<file path="config.mk">
export PLATFORM = ihp-sg13g2
export DESIGN_NAME = fifo_uart_tx
export DESIGN_NICKNAME = d
export VERILOG_FILES = /design/src/rtl/fifo_uart_tx.sv
export SDC_FILE = /design/constraint.sdc
export NUM_CORES = 1
export LEC_CHECK = 0
export BUFFER_PORTS_ARGS = -buffer_cell sg13g2_buf_2
export CORE_AREA = 18 18 81 84
export CTS_CLUSTER_DIAMETER = 50
export DETAILED_ROUTE_END_ITERATION = 12
export DIE_AREA = 0 0 99 102
export PLACE_DENSITY = 0.49
export SLEW_MARGIN = 20
export SYNTH_ARGS = -nofsm -noshare
export SYNTH_HDL_FRONTEND = slang
export SYNTH_SLANG_ARGS = --single-unit
export TNS_END_PERCENT = 5
</file>
<file path="constraint.sdc">
create_clock -name clk -period 0.8 [get_ports clk]
set_clock_uncertainty 0.1 [all_clocks]
set_input_delay 0.12 -clock clk [delete_from_list [all_inputs] [get_ports clk]]
set_output_delay 0.12 -clock clk [all_outputs]
set_load 0.005 [all_outputs]
</file>
<file path="src/rtl/fifo_uart_tx.sv">
// fifo_uart_tx: drains the read port of a FIFO and sends each word as an
// asynchronous serial frame (start, LSB-first data, optional parity, stop)
// on txd.
// Optional feature macro: FIFO_UART_TX_PARITY_EN adds an even-parity bit
// between the data bits and the stop bit.
module fifo_uart_tx #(
  parameter int WIDTH        = 3,
  parameter int CLKS_PER_BIT = 4
) (
  input  logic             clk,
  input  logic             rst_n,
  input  logic             empty,
  output logic             re,
  input  logic [WIDTH-1:0] rdata,
  input  logic             cts_n,
  output logic             txd,
  output logic             busy
);

  localparam int CW = (CLKS_PER_BIT > 1) ? $clog2(CLKS_PER_BIT) : 1;
  localparam int BW = $clog2(WIDTH + 1);
  localparam logic [CW-1:0] CLK_LAST = CW'(CLKS_PER_BIT - 1);
  localparam logic [BW-1:0] BIT_LAST = BW'(WIDTH - 1);

`ifdef FIFO_UART_TX_PARITY_EN
  typedef enum logic [2:0] {
    S_IDLE   = 3'd0,
    S_LOAD   = 3'd1,
    S_START  = 3'd2,
    S_DATA   = 3'd3,
    S_PARITY = 3'd4,
    S_STOP   = 3'd5
  } state_t;

  // Even parity of a data word: the XOR of all its bits.
  function automatic logic parity_even(input logic [WIDTH-1:0] d);
    return ^d;
  endfunction

  logic par_r;
  logic par_s;
`else
  typedef enum logic [2:0] {
    S_IDLE  = 3'd0,
    S_LOAD  = 3'd1,
    S_START = 3'd2,
    S_DATA  = 3'd3,
    S_STOP  = 3'd5
  } state_t;
`endif

  state_t          state_r;
  state_t          state_s;
  logic [CW-1:0]   clk_cnt_r;
  logic [CW-1:0]   clk_cnt_s;
  logic [BW-1:0]   bit_cnt_r;
  logic [BW-1:0]   bit_cnt_s;
  logic [WIDTH-1:0] shreg_r;
  logic [WIDTH-1:0] shreg_s;
  logic            txd_r;
  logic            txd_s;
  logic            busy_r;
  logic            re_s;
  logic            clk_done_s;

  // Next-state, counter, shift register and next txd computation.
  always_comb begin
    state_s    = state_r;
    clk_cnt_s  = clk_cnt_r;
    bit_cnt_s  = bit_cnt_r;
    shreg_s    = shreg_r;
    re_s       = 1'b0;
    txd_s      = 1'b1;
    clk_done_s = (clk_cnt_r == CLK_LAST);
`ifdef FIFO_UART_TX_PARITY_EN
    par_s      = par_r;
`endif
    case (state_r)
      S_IDLE: begin
        if (!empty && !cts_n) begin
          re_s    = 1'b1;
          state_s = S_LOAD;
        end else begin
          state_s = S_IDLE;
        end
      end
      S_LOAD: begin
        shreg_s   = rdata;
        clk_cnt_s = '0;
        bit_cnt_s = '0;
`ifdef FIFO_UART_TX_PARITY_EN
        par_s     = parity_even(rdata);
`endif
        state_s   = S_START;
      end
      S_START: begin
        if (clk_done_s) begin
          clk_cnt_s = '0;
          state_s   = S_DATA;
        end else begin
          clk_cnt_s = clk_cnt_r + CW'(1);
        end
      end
      S_DATA: begin
        if (clk_done_s) begin
          clk_cnt_s = '0;
          shreg_s   = shreg_r >> 1;
          if (bit_cnt_r == BIT_LAST) begin
            bit_cnt_s = '0;
`ifdef FIFO_UART_TX_PARITY_EN
            state_s   = S_PARITY;
`else
            state_s   = S_STOP;
`endif
          end else begin
            bit_cnt_s = bit_cnt_r + BW'(1);
          end
        end else begin
          clk_cnt_s = clk_cnt_r + CW'(1);
        end
      end
`ifdef FIFO_UART_TX_PARITY_EN
      S_PARITY: begin
        if (clk_done_s) begin
          clk_cnt_s = '0;
          state_s   = S_STOP;
        end else begin
          clk_cnt_s = clk_cnt_r + CW'(1);
        end
      end
`endif
      S_STOP: begin
        if (clk_done_s) begin
          clk_cnt_s = '0;
          state_s   = S_IDLE;
        end else begin
          clk_cnt_s = clk_cnt_r + CW'(1);
        end
      end
      default: begin
        state_s = S_IDLE;
      end
    endcase

    // txd is registered from the upcoming state so the line level lines up
    // with the state that owns it.
    case (state_s)
      S_START:  txd_s = 1'b0;
      S_DATA:   txd_s = shreg_s[0];
`ifdef FIFO_UART_TX_PARITY_EN
      S_PARITY: txd_s = par_s;
`endif
      default:  txd_s = 1'b1;
    endcase
  end

  // State register plus datapath registers; reset returns to an idle line.
  always_ff @(posedge clk or negedge rst_n) begin
    if (!rst_n) begin
      state_r   <= S_IDLE;
      clk_cnt_r <= '0;
      bit_cnt_r <= '0;
      shreg_r   <= '0;
      txd_r     <= 1'b1;
      busy_r    <= 1'b0;
`ifdef FIFO_UART_TX_PARITY_EN
      par_r     <= 1'b0;
`endif
    end else begin
      state_r   <= state_s;
      clk_cnt_r <= clk_cnt_s;
      bit_cnt_r <= bit_cnt_s;
      shreg_r   <= shreg_s;
      txd_r     <= txd_s;
      busy_r    <= (state_s != S_IDLE);
`ifdef FIFO_UART_TX_PARITY_EN
      par_r     <= par_s;
`endif
    end
  end

  // re is gated by rst_n so no FIFO read can happen while reset is held.
  assign re   = re_s && rst_n;
  assign txd  = txd_r;
  assign busy = busy_r;

endmodule

</file>
# Word level (Yosys, flattened, before mapping)
# Index checks and enable logic that the tools add are counted.
# word_totals
regBits	12
inputBits	7
output_inout_bits	3
# op_classes
addsub	2
n_eq_ne	9
muxes	16
n_reduce_logical	10
# ops
operator	n
$mux W3	5
$pmux W3 S5	1
$eq A3 B2 Y1 const B	4
$pmux W2 S2	2
$mux W2	3
$pmux W3 S2	1
$add A2 B1 Y2 const B	2
$eq A2 B2 Y1 const B	2
$reduce_bool A2 Y1	2
$eq A3 B1 Y1 const B	1
$eq A3 B3 Y1 const B	1
$logic_not A3 Y1	1
$mux W1	3
$reduce_bool A3 Y1	1
$reduce_or A3 Y1	1
$logic_and A1 B1 Y1	2
$logic_not A1 Y1	2
$ne A2 B2 Y1 const B	1
$pmux W1 S2	1
$reduce_and A2 Y1	1

# Longest topological paths before layout
# Gate-level depths: netlist (run 1).
# depth
depth_word	6
mapped_depth	6
ltp_nobuf	5

# Least setup slack after synthesis (run 1)
# No wires, ideal clock.
# synth_path
path_kind	register to register
from	register clk_cnt_r[0]
to	register bit_cnt_r[0]
setup_time_ps	116
arrival_ps	675
path_slack_ps	-91
stages_incl_launch_ff	6
path_cell_list	dfrbpq_1 nand2_2 nor3_1 mux2_1 a22oi_1 inv_1
# synth_between
elab_chain_len	3
# synth_lines
element	line	text
start, declared	54	logic [CW-1:0] clk_cnt_r;
start signal, assigned	171	clk_cnt_r <= clk_cnt_s;
$eq A2 B2 Y1	74	clk_done_s = (clk_cnt_r == CLK_LAST);
$ne A2 B2 Y1 (no line)	--	
$reduce_and A2 Y1 (no line)	--	
end signal, assigned	172	bit_cnt_r <= bit_cnt_s;
end, declared	56	logic [BW-1:0] bit_cnt_r;
# No other way between the ends.
# A chain may end at the register's enable or synchronous reset.

# Final worst setup path (run 1)
# layout_path
from	register state_r[1]
to	register busy_r (netlist: busy)
# layout_rtl
element	line	text
start, declared	52	state_t state_r;
start signal, assigned	170	state_r <= state_s;
$eq A3 B3 Y1, or another cell as far along	78	case (state_r)
$pmux W3 S5 (*)	78	
via state_s[0]	53	state_t state_s;
$reduce_bool A3 Y1 (*)	175	busy_r <= (state_s != S_IDLE);
end signal, assigned	175	
end, declared	62	logic busy_r;
# The timed path passes the listed nets; every way through them passes the cells marked *.

==> summary.txt, run 1 <==
Clocking
  • Clock latency on the worst-skew pair: 170 ps
  • Hold_buf cts: 0
  • Clock buffer depth: 2
  • Clk root buf: buf_2
  • CTS clock-pin slew for the worst setup and hold paths: 80 ps
  • CTS buffer count: 3
  • CTS tree: done
  • H-tree depth reported by CTS: 1
  • Clk sinks: 12

Run
  • # Max-Cap Violations: 0

Critical path
  • Arrival time at the worst endpoint: 970 ps
  • Type of the worst setup path: reg -> reg
  • Critical Path RT: 750 ps
  • Worst Setup Start Kind: flip-flop
  • Worst Path Max Fanout: 3
  • Setup crit end kind: flip-flop

Synthesis
  • Synthesis warning total: 1
  • Simple-Gate Fraction of Synth Area: 0.192
  • Post-synth cell types: 20
  • Complex-gate fraction of the synthesized area: 0.187
  • Sequential-to-total area share from yosys stat: 0.519
  • Synth Instances: 69
  • Post-synthesis xor/xnor area fraction: 0
  • Mux contribution to synthesized area: 0.0160
  • Synthesized area per cell: 16.4 µm²
  • Post-Syn Area: 0.00113 mm²
  • Synth Net Count: 76
  • Register bit total from synthesis: 12
  • Combinational family with the most area after synthesis: simple AND/OR/NAND/NOR gates

Power
  • VDD IR-drop max: 0.0128 V
  • Leak: 164 nW
  • Total power: 0.00251 W
  • Pwr Density: 1690 mW/mm²

Status
  • Failing checks: setup timing
  • Status: finished with violations

Final layout
  • Diode count: 0
  • Layout cell share with drive strength beyond 1: 0.311
  • Fin cells: 106
  • Area Overhead vs Synth: 31.1%
  • Nets: 114

Timing
  • Fmax: 981 MHz
  • Final Setup Violations: 13
  • RSZ-0062 raised after global routing: true
  • Rel. slew slack: 0.931
  • Max-fanout violation count: 0
  • Slew @ Worst Pin: 173 ps
  • Tcrit/Tclk final: 1.27
  • Min cycle time layout: 1020 ps
  • Fin. Hold Viols: 0
  • Fin. max-slew vios: 0
  • Setup slack after layout: -219 ps
  • Min Hold Slack: 24.2 ps

Route
  • Routed WL: 2180 µm
  • Vias/cell: 5.71
  • Routed Metal3 length: 1050 µm
  • Wire length on Metal4: 12 µm
  • Drt pass-1 iters: 4
  • Post-route antenna net violation count: 0
  • Mean routed wirelength per cell: 20.5 µm
  • WL Metal2: 1120 µm
  • Initial DRC Count: 39
  • # DRC: 0
  • Vias: 605

Global routing
  • Global-route wire length before repair: 3600 µm
  • Vias in the first global route: 622
  • Initial antenna violation count: 0
  • Largest net degree at the start of global routing: 9
  • Gr ovfl total: 0
  • GRT Total Usage: 0.0330

Placement
  • # port buffers: 9
  • GPL Wtd Cong: 0.491
  • DP Worst Slack: -157 ps
  • Post-Place Cells: 100
  • Dpl hpwl: 1670 µm

Floorplanning
  • Die H: 102 µm
  • Row count: 17
  • Core ar.: 0.00401 mm²
  • Tap cell count: 0
  • Die Footprint: 0.0101 mm²
  • Ports: 10
  • Initial Util: 0.282
  • Chip width: 99 µm

Worst hold path
  • Min-delay worst type: in -> reg
-- metrics by stage --
stage          instance area [µm²]   util  setup TNS (ps)
2_1_floorplan                 1140      -            -307
3_3_place_gp                  1390  0.346           -1160
3_5_place_dp                  1390  0.346           -1190
4_1_cts                       1480  0.368           -1730
5_1_grt                       1480  0.370           -2740
6_report                      1480  0.370           -1810
-- path summary, 6_finish.rpt --
check	slack, ps	from	cells after the start	to
setup / recovery	-220	state_r[1]$_DFF_PN0_	6	busy$_DFF_PN0_
hold / removal	20	rdata[2]	3	shreg_r[2]$_DFFE_PN0P_
setup reg to reg	-220	state_r[1]$_DFF_PN0_	6	busy$_DFF_PN0_
hold reg to reg	230	shreg_r[0]$_DFF_PN0_	2	shreg_r[0]$_DFF_PN0_
max in group asynchronous	380	rst_n	2	shreg_r[1]$_DFFE_PN0P_
min in group asynchronous	60	rst_n	1	bit_cnt_r[1]$_DFFE_PN0P_
-- critical path, cell delays in order (launching register included) --
cell and delay, ps:
dfrbpq_2 210, or2_1 120, nor3_2 80, buf_2 100, a21oi_2 30, o21ai_1 160, nand2b_1 100
-- cell usage in the layout, fill, tap and decap left out, drive strengths merged --
| cell | instances |
|---|---|
| buf | 38 |
| dfrbpq | 12 |
| inv | 11 |
| o21ai | 9 |
| a22oi | 7 |
| nand2 | 6 |
| a21oi | 6 |
| nor2 | 5 |
| nor3 | 2 |
| nand3 | 2 |
| and3 | 2 |
| nand2b | 2 |
| or2 | 1 |
| nor4 | 1 |
| nand4 | 1 |
| mux2 | 1 |
-- synthesized netlist by cell type, drive strengths merged --
library cell / count / area [µm²]
dfrbpq: 12 / 588
o21ai: 9 / 81.6
nor3: 2 / 25.4
a22oi: 7 / 75.9
or2: 1 / 9.07
nor2: 5 / 36.3
buf: 1 / 23.6
mux2: 1 / 18.1
and3: 2 / 25.4
nand4: 1 / 10.9
nand3: 2 / 18.1
nand2b: 2 / 23.6
nor4: 1 / 21.8
inv: 11 / 72.6
nand2: 6 / 47.2
a21oi: 6 / 54.4
-- routing by layer --
layer | GRT usage | part of all wire
Metal3 | 0.0535 | 0.48
Metal2 | 0.0809 | 0.51
Metal5 | 0 | 0
Metal4 | 0 | 0.0055
-- area by class of cell --
class | count | area, µm²
Inverter | 11 | 72.6
Timing Repair Buffer | 34 | 307
Fill cell | 267 | 2530
Clock buffer | 4 | 34.5
Sequential cell | 12 | 591
Multi-Input combinational cell | 45 | 479
-- timing repair --
action | in CTS | in global routing
gates resized for setup | 9 | 2
setup buffers | 2 | 0
setup endpoints to repair | 13 | 13
cloned | 0 | 0
pin swaps | 8 | 2
-- sequential cells by signal, indices dropped and copies added, names as in the netlist --
name	flops
state_r	3
bit_cnt_r	2
clk_cnt_r	2
txd	1
busy	1
shreg_r	3
-- power breakdown --
part	internal, W	switching (W)	total, W
logic	0.000497	0.000561	0.00106
clock network	0.0000893	0.000130	0.000219
registers	0.00114	0.0000944	0.00123
-- kinds of logic (layout without fill, tap and decap cells) --
kind of cell / after synthesis / count (layout)
simple gates: 22 / 22
compound gates: 22 / 22
mux: 1 / 1
buf+inv: 12 / 49
flops: 12 / 12
Power figures use the tool's default switching activity.
==> inputs of run 2 (changes only) <==
--- a/config.mk
+++ b/config.mk
@@ -11,6 +11,7 @@
 export DETAILED_ROUTE_END_ITERATION = 12
 export DIE_AREA = 0 0 99 102
 export PLACE_DENSITY = 0.49
+export SKIP_CTS_REPAIR_TIMING = 1
 export SLEW_MARGIN = 20
 export SYNTH_ARGS = -nofsm -noshare
 export SYNTH_HDL_FRONTEND = slang
==> run 2 against run 1 <==
  * The flow still finishes with violations (setup timing)
  * Sequential power hardly changed
  * Routed wire length is 1.6% lower
  * Maximum frequency is 2.1% lower
  * Critical path type unchanged
  * Critical endpoint unchanged
==> summary.txt, run 2 (same netlist as run 1, synthesis figures left out) <==
Status
  • Status: finished with violations (unchanged)
  • Failing checks: setup timing (unchanged)

Timing
  • Fin. Hold Viols: 0 (unchanged)
  • Final Setup Violations: 13 (unchanged)
  • Fin. max-slew vios: 0 (unchanged)
  • Setup slack after layout: -241 ps (was -219 ps)
  • Fmax: 960 MHz (was 981 MHz)
  • Tcrit/Tclk final: 1.30 (was 1.27)
  • Max-fanout violation count: 0 (unchanged)
  • Min cycle time layout: 1040 ps (was 1020 ps)
  • RSZ-0062 raised after global routing: true (unchanged)
  • Slew @ Worst Pin: 174 ps (was 173 ps)
  • Rel. slew slack: 0.930 (was 0.931)

Worst hold path
  • Min-delay worst type: in -> reg (unchanged)
  • HP Start: rdata[2] (unchanged)

Power
  • Leak: 164 nW (about the same)
  • VDD IR-drop max: 0.0128 V (about the same)
  • Pwr Density: 1680 mW/mm² (was 1690 mW/mm²)

Floorplanning
  • Tap cell count: 0 (unchanged)
  • Initial Util: 0.282 (unchanged)
  • Die H: 102 µm (unchanged)
  • Core ar.: 0.00401 mm² (unchanged)
  • Ports: 10 (unchanged)
  • Chip width: 99 µm (unchanged)
  • Die Footprint: 0.0101 mm² (unchanged)
  • Row count: 17 (unchanged)

Critical path
  • Type of the worst setup path: reg -> reg (unchanged)
  • Worst Setup Start Kind: flip-flop (unchanged)
  • Arrival time at the worst endpoint: 990 ps (was 970 ps)
  • Critical Path RT: 750 ps (about the same)
  • Reg-to-Reg Start: state_r[1]$_DFF_PN0_ (unchanged)
  • Worst Path Max Fanout: 3 (unchanged)
  • Setup crit end kind: flip-flop (unchanged)
  • CP Launch Point: state_r[1]$_DFF_PN0_ (unchanged)

Route
  • Vias: 590 (was 605)
  • Initial DRC Count: 41 (was 39)
  • WL Metal2: 1120 µm (about the same)
  • Routed Metal3 length: 1010 µm (was 1050 µm)
  • Mean routed wirelength per cell: 20.4 µm (was 20.5 µm)
  • # DRC: 0 (unchanged)
  • Wire length on Metal4: 11 µm (was 12 µm)
  • Post-route antenna net violation count: 0 (unchanged)
  • Drt pass-1 iters: 2 (was 4)
  • Vias/cell: 5.62 (was 5.71)
  • Routed WL: 2140 µm (was 2180 µm)
  • DR top layer: Metal4 (unchanged)

Placement
  • DP Worst Slack: -157 ps (unchanged)
  • DP Area: 0.00139 mm² (unchanged)
  • # port buffers: 9 (unchanged)
  • Dpl hpwl: 1670 µm (unchanged)
  • GPL Wtd Cong: 0.491 (unchanged)

Final layout
  • Area Overhead vs Synth: 28.8% (was 31.1%)
  • Final Cell Area: 0.00146 mm² (was 0.00148 mm²)
  • Most frequent cells in the layout: buf_2, buf_1, inv_1, dfrbpq_1, o21ai_1 (unchanged)
  • Largest regs: shreg_r: 3 flops, state_r: 3 flops (unchanged)
  • Layout cell share with drive strength beyond 1: 0.305 (was 0.311)
  • Diode count: 0 (unchanged)
  • Nets: 113 (was 114)

Clocking
  • H-tree depth reported by CTS: 1 (unchanged)
  • Clock latency on the worst-skew pair: 170 ps (about the same)
  • CTS buffer count: 3 (unchanged)
  • CTS tree: done (unchanged)
  • Clock buffer depth: 2 (unchanged)
  • CTS clock-pin slew for the worst setup and hold paths: 70 ps (was 80 ps)
  • Clk root buf: buf_2 (unchanged)
  • Clk sinks: 12 (unchanged)

Global routing
  • Gr ovfl total: 0 (unchanged)
  • Initial antenna violation count: 0 (unchanged)
  • Global-route wire length before repair: 3470 µm (was 3600 µm)
  • GRT Total Usage: 0.0318 (was 0.0330)
  • Largest net degree at the start of global routing: 9 (unchanged)
  • Vias in the first global route: 606 (was 622)

Run
  • # Max-Cap Violations: 0 (unchanged)
run 2: cell types whose count changed in the layout (fill, tap and decap cells not counted), sizes merged:
cell	change
buf	-1
run 2: path summary, 6_finish.rpt:
kind | endpoint | slack (ps) | cells past startpoint
worst max-delay path | busy$_DFF_PN0_ | -240 | 6
worst min-delay path | shreg_r[2]$_DFFE_PN0P_ | 20 | 3
worst max register to register | busy$_DFF_PN0_ | -240 | 6
worst min register to register | shreg_r[0]$_DFF_PN0_ | 230 | 2
max in group asynchronous | shreg_r[1]$_DFFE_PN0P_ | 380 | 2
min in group asynchronous | bit_cnt_r[1]$_DFFE_PN0P_ | 70 | 1
run 2: worst max-delay path, cell delays in order (launching register included):
cell,delay [ps]
dfrbpq_2,210
or2_1,130
nor3_2,100
buf_1,100
a21oi_2,30
o21ai_1,150
nand2b_1,100
run 2: layout make-up:
| type | instances | area [µm²] |
|---|---|---|
| Sequential cell | 12 | 591 |
| Inverter | 11 | 72.6 |
| Multi-Input combinational cell | 45 | 477 |
| Fill cell | 270 | 2550 |
| Clock buffer | 4 | 34.5 |
| Timing Repair Buffer | 33 | 283 |
run 2: power by group:
| part | switching [W] | internal [W] |
|---|---|---|
| combinational | 0.000548 | 0.000456 |
| sequential | 0.0000906 | 0.00114 |
| clock | 0.000128 | 0.0000892 |
run 2: metal layers:
layer,up-vias,global-route usage
Metal3,4,0.0524
Metal5,-,0
Metal4,0,0
Metal2,262,0.0771
Metal1,324,-
run 2: through the flow:
stage / util / hold slack [ps] / TNS (ps) / power, W / std cells
CTS: 0.355 / 15.3 / -1730 / 0.00239 / 104
floorplan: - / 117 / -307 / 0.00183 / 69
global route: 0.364 / 29.9 / -2600 / 0.00262 / 105
global placement: 0.346 / 200 / -1160 / 0.00216 / 100
finish: 0.364 / 23.9 / -1770 / 0.00245 / 105
detailed placement: 0.346 / 203 / -1190 / 0.00217 / 100
==> inputs of run 3 (changes only) <==
==> config.mk (replaced) <==
export PLATFORM = ihp-sg13g2
export DESIGN_NAME = fifo_uart_tx
export DESIGN_NICKNAME = d
export VERILOG_FILES = /design/src/rtl/fifo_uart_tx.sv
export SDC_FILE = /design/constraint.sdc
export NUM_CORES = 1
export LEC_CHECK = 0
export BUFFER_PORTS_ARGS = -buffer_cell sg13g2_buf_1
export CORE_AREA = 18 18 81 84
export CTS_CLUSTER_DIAMETER = 50
export DETAILED_ROUTE_END_ITERATION = 12
export DIE_AREA = 0 0 99 102
export PLACE_DENSITY = 0.49
export RECOVER_POWER = 25
export SKIP_CTS_REPAIR_TIMING = 1
export SLEW_MARGIN = 20
export SYNTH_ARGS = -nofsm -noshare
export SYNTH_HDL_FRONTEND = slang
export SYNTH_SLANG_ARGS = --single-unit
export TNS_END_PERCENT = 20
==> run 3 against run 2 <==
  * The run still ends with setup timing unresolved
  * Routed wire length is 0.19% higher
  * Cell count increased by 2.9%
  * Sequential power barely moved
  * Critical endpoint is now re
==> summary.txt, run 3 (same netlist as run 1, synthesis figures left out) <==
Final layout
  • Layout fillers: 264 (was 270)
  • Layout cell share with drive strength beyond 1: 0.250 (was 0.305)
  • Largest regs: shreg_r: 3 flops, state_r: 3 flops (unchanged)
  • Diode count: 0 (unchanged)
  • Final Cell Area: 0.00150 mm² (was 0.00146 mm²)
  • Area Overhead vs Synth: 32.5% (was 28.8%)
  • Commonest non-fill, non-tap cell in the layout: buf_1
  • Nets: 116 (was 113)
  • Most frequent cells in the layout: buf_1, inv_1, buf_2, o21ai_1, dfrbpq_1 (was buf_2, buf_1, inv_1, dfrbpq_1, o21ai_1)
  • Fin cells: 108 (was 105)

Placement
  • DP Area: 0.00140 mm² (was 0.00139 mm²)
  • # port buffers: 9 (unchanged)
  • GPL Wtd Cong: 0.500 (was 0.491)
  • Post-Place Cells: 100 (unchanged)
  • Dpl hpwl: 1650 µm (was 1670 µm)

Timing
  • Tcrit/Tclk final: 1.27 (was 1.30)
  • Setup slack after layout: -219 ps (was -241 ps)
  • Rel. slew slack: 0.908 (was 0.930)
  • Fin. Hold Viols: 0 (unchanged)
  • Min Hold Slack: 32.3 ps (was 23.9 ps)
  • Setup TNS: -1860 ps (was -1770 ps)
  • Max-fanout violation count: 0 (unchanged)
  • Fin. max-slew vios: 0 (unchanged)
  • Final Setup Violations: 13 (unchanged)
  • Fmax: 981 MHz (was 960 MHz)
  • Min cycle time layout: 1020 ps (was 1040 ps)
  • RSZ-0062 raised after global routing: true (unchanged)
  • Slew @ Worst Pin: 230 ps (was 174 ps)

Worst hold path
  • Worst Hold Depth: 3 (unchanged)
  • Min-delay worst type: in -> reg (unchanged)
  • Hold worst-path end: shreg_r[2]$_DFFE_PN0P_ (unchanged)
  • HP Start: rdata[2] (unchanged)

Route
  • Initial DRC Count: 47 (was 41)
  • Vias: 629 (was 590)
  • Drt pass-1 iters: 4 (was 2)
  • Mean routed wirelength per cell: 19.9 µm (was 20.4 µm)
  • Routed WL: 2150 µm (was 2140 µm)
  • # DRC: 0 (unchanged)
  • Post-route antenna net violation count: 0 (unchanged)
  • Vias/cell: 5.82 (was 5.62)

Critical path
  • Register-to-Register Path Depth: 7 (was 6)
  • Worst Setup Start Kind: flip-flop (unchanged)
  • Arrival time at the worst endpoint: 800 ps (was 990 ps)
  • Setup crit end kind: output pin (was flip-flop)
  • R2R Path End: txd$_DFF_PN1_ (was busy$_DFF_PN0_)
  • Critical Path RT: 580 ps (was 750 ps)
  • Slowest cell on crit path: dfrbpq_2 (unchanged)
  • Type of the worst setup path: reg -> out (was reg -> reg)
  • Critical path's largest stage delay: 200 ps (was 210 ps)
  • Worst Path Max Fanout: 2 (was 3)
  • Reg-to-Reg Start: state_r[1]$_DFF_PN0_ (unchanged)
  • R2r setup slk: -190 ps (was -240 ps)
  • CP Cell Sequence: or2_1, nor3_2, and3_1, buf_2 (was or2_1, nor3_2, buf_1, a21oi_2, o21ai_1, nand2b_1)

Power
  • VDD IR-drop max: 0.00991 V (was 0.0128 V)
  • Pwr Density: 1670 mW/mm² (was 1680 mW/mm²)
  • Total power: 0.00251 W (was 0.00245 W)
  • Leak: 164 nW (about the same)

Clocking
  • CTS buffer count: 3 (unchanged)
  • Clk root buf: buf_2 (unchanged)
  • CTS tree: done (unchanged)
  • Clk sinks: 12 (unchanged)
  • H-tree depth reported by CTS: 1 (unchanged)
  • CTS clock-pin slew for the worst setup and hold paths: 70 ps (about the same)
  • Clock buffer depth: 2 (unchanged)
  • Clock latency on the worst-skew pair: 180 ps (was 170 ps)

Global routing
  • Initial antenna violation count: 0 (unchanged)
  • Global-route wire length before repair: 3540 µm (was 3470 µm)
  • Vias in the first global route: 625 (was 606)
  • GRT Total Usage: 0.0323 (was 0.0318)
  • Gr ovfl total: 0 (unchanged)
  • Largest net degree at the start of global routing: 8 (was 9)

Floorplanning
  • Chip width: 99 µm (unchanged)
  • Die H: 102 µm (unchanged)
  • Ports: 10 (unchanged)
  • Initial Util: 0.282 (unchanged)
  • Tap cell count: 0 (unchanged)
  • Core ar.: 0.00401 mm² (unchanged)
  • Row count: 17 (unchanged)
  • Die Footprint: 0.0101 mm² (unchanged)

Status
  • Failing checks: setup timing (unchanged)
  • Status: finished with violations (unchanged)

Run
  • # Max-Cap Violations: 0 (unchanged)
[run 3: changes by cell type in the layout (fill, tap and decap cells not counted), sizes merged]
| cell | before | now |
|---|---|---|
| buf | 37 | 40 |
[run 3: power breakdown]
group / switching [W] / internal (W) / total, W
Clock: 0.000136 / 0.0000894 / 0.000226
Combinational: 0.000556 / 0.000501 / 0.00106
Sequential: 0.0000846 / 0.00114 / 0.00123
Total: 0.000777 / 0.00173 / 0.00251
[run 3: cell type report]
class	instances	area [µm²]	share of cell area
clock buffer	4	34.5	0.0230
inverter	11	72.6	0.0484
multi-input combinational	45	477	0.318
sequential	12	593	0.395
timing repair buffer	36	323	0.215
[run 3: worst max-delay path by stage]
stage	slack, ps	to	cells after the start	from
2_1_floorplan	-80	txd$_DFF_PN1_	5	state_r[2]$_DFF_PN0_
3_3_place_gp	-160	txd$_DFF_PN1_	6	state_r[1]$_DFF_PN0_
3_5_place_dp	-160	txd$_DFF_PN1_	6	state_r[1]$_DFF_PN0_
4_1_cts	-250	re	4	state_r[1]$_DFF_PN0_
5_1_grt	-280	re	4	state_r[1]$_DFF_PN0_
6_report	-220	re	4	state_r[1]$_DFF_PN0_
[run 3: critical path, delay by kind of cell (launching register included)]
family	cells	cell delay [ps]
DFF	1	200
and+or+nand+nor	3	350
buffers and inverters	1	80
[run 3: per-layer routing]
layer   share of wire  GRT usage  routed length [µm]
Metal2           0.51     0.0780                1090
Metal3           0.49     0.0535                1050
Metal4         0.0051          0                  11
Metal5              0          0                   0
[run 3: through the flow]
stage / util / worst slack, ps
floorplan: - / -79.4
global placement: 0.349 / -159
detailed placement: 0.349 / -157
CTS: 0.358 / -254
global route: 0.374 / -276
finish: 0.374 / -219
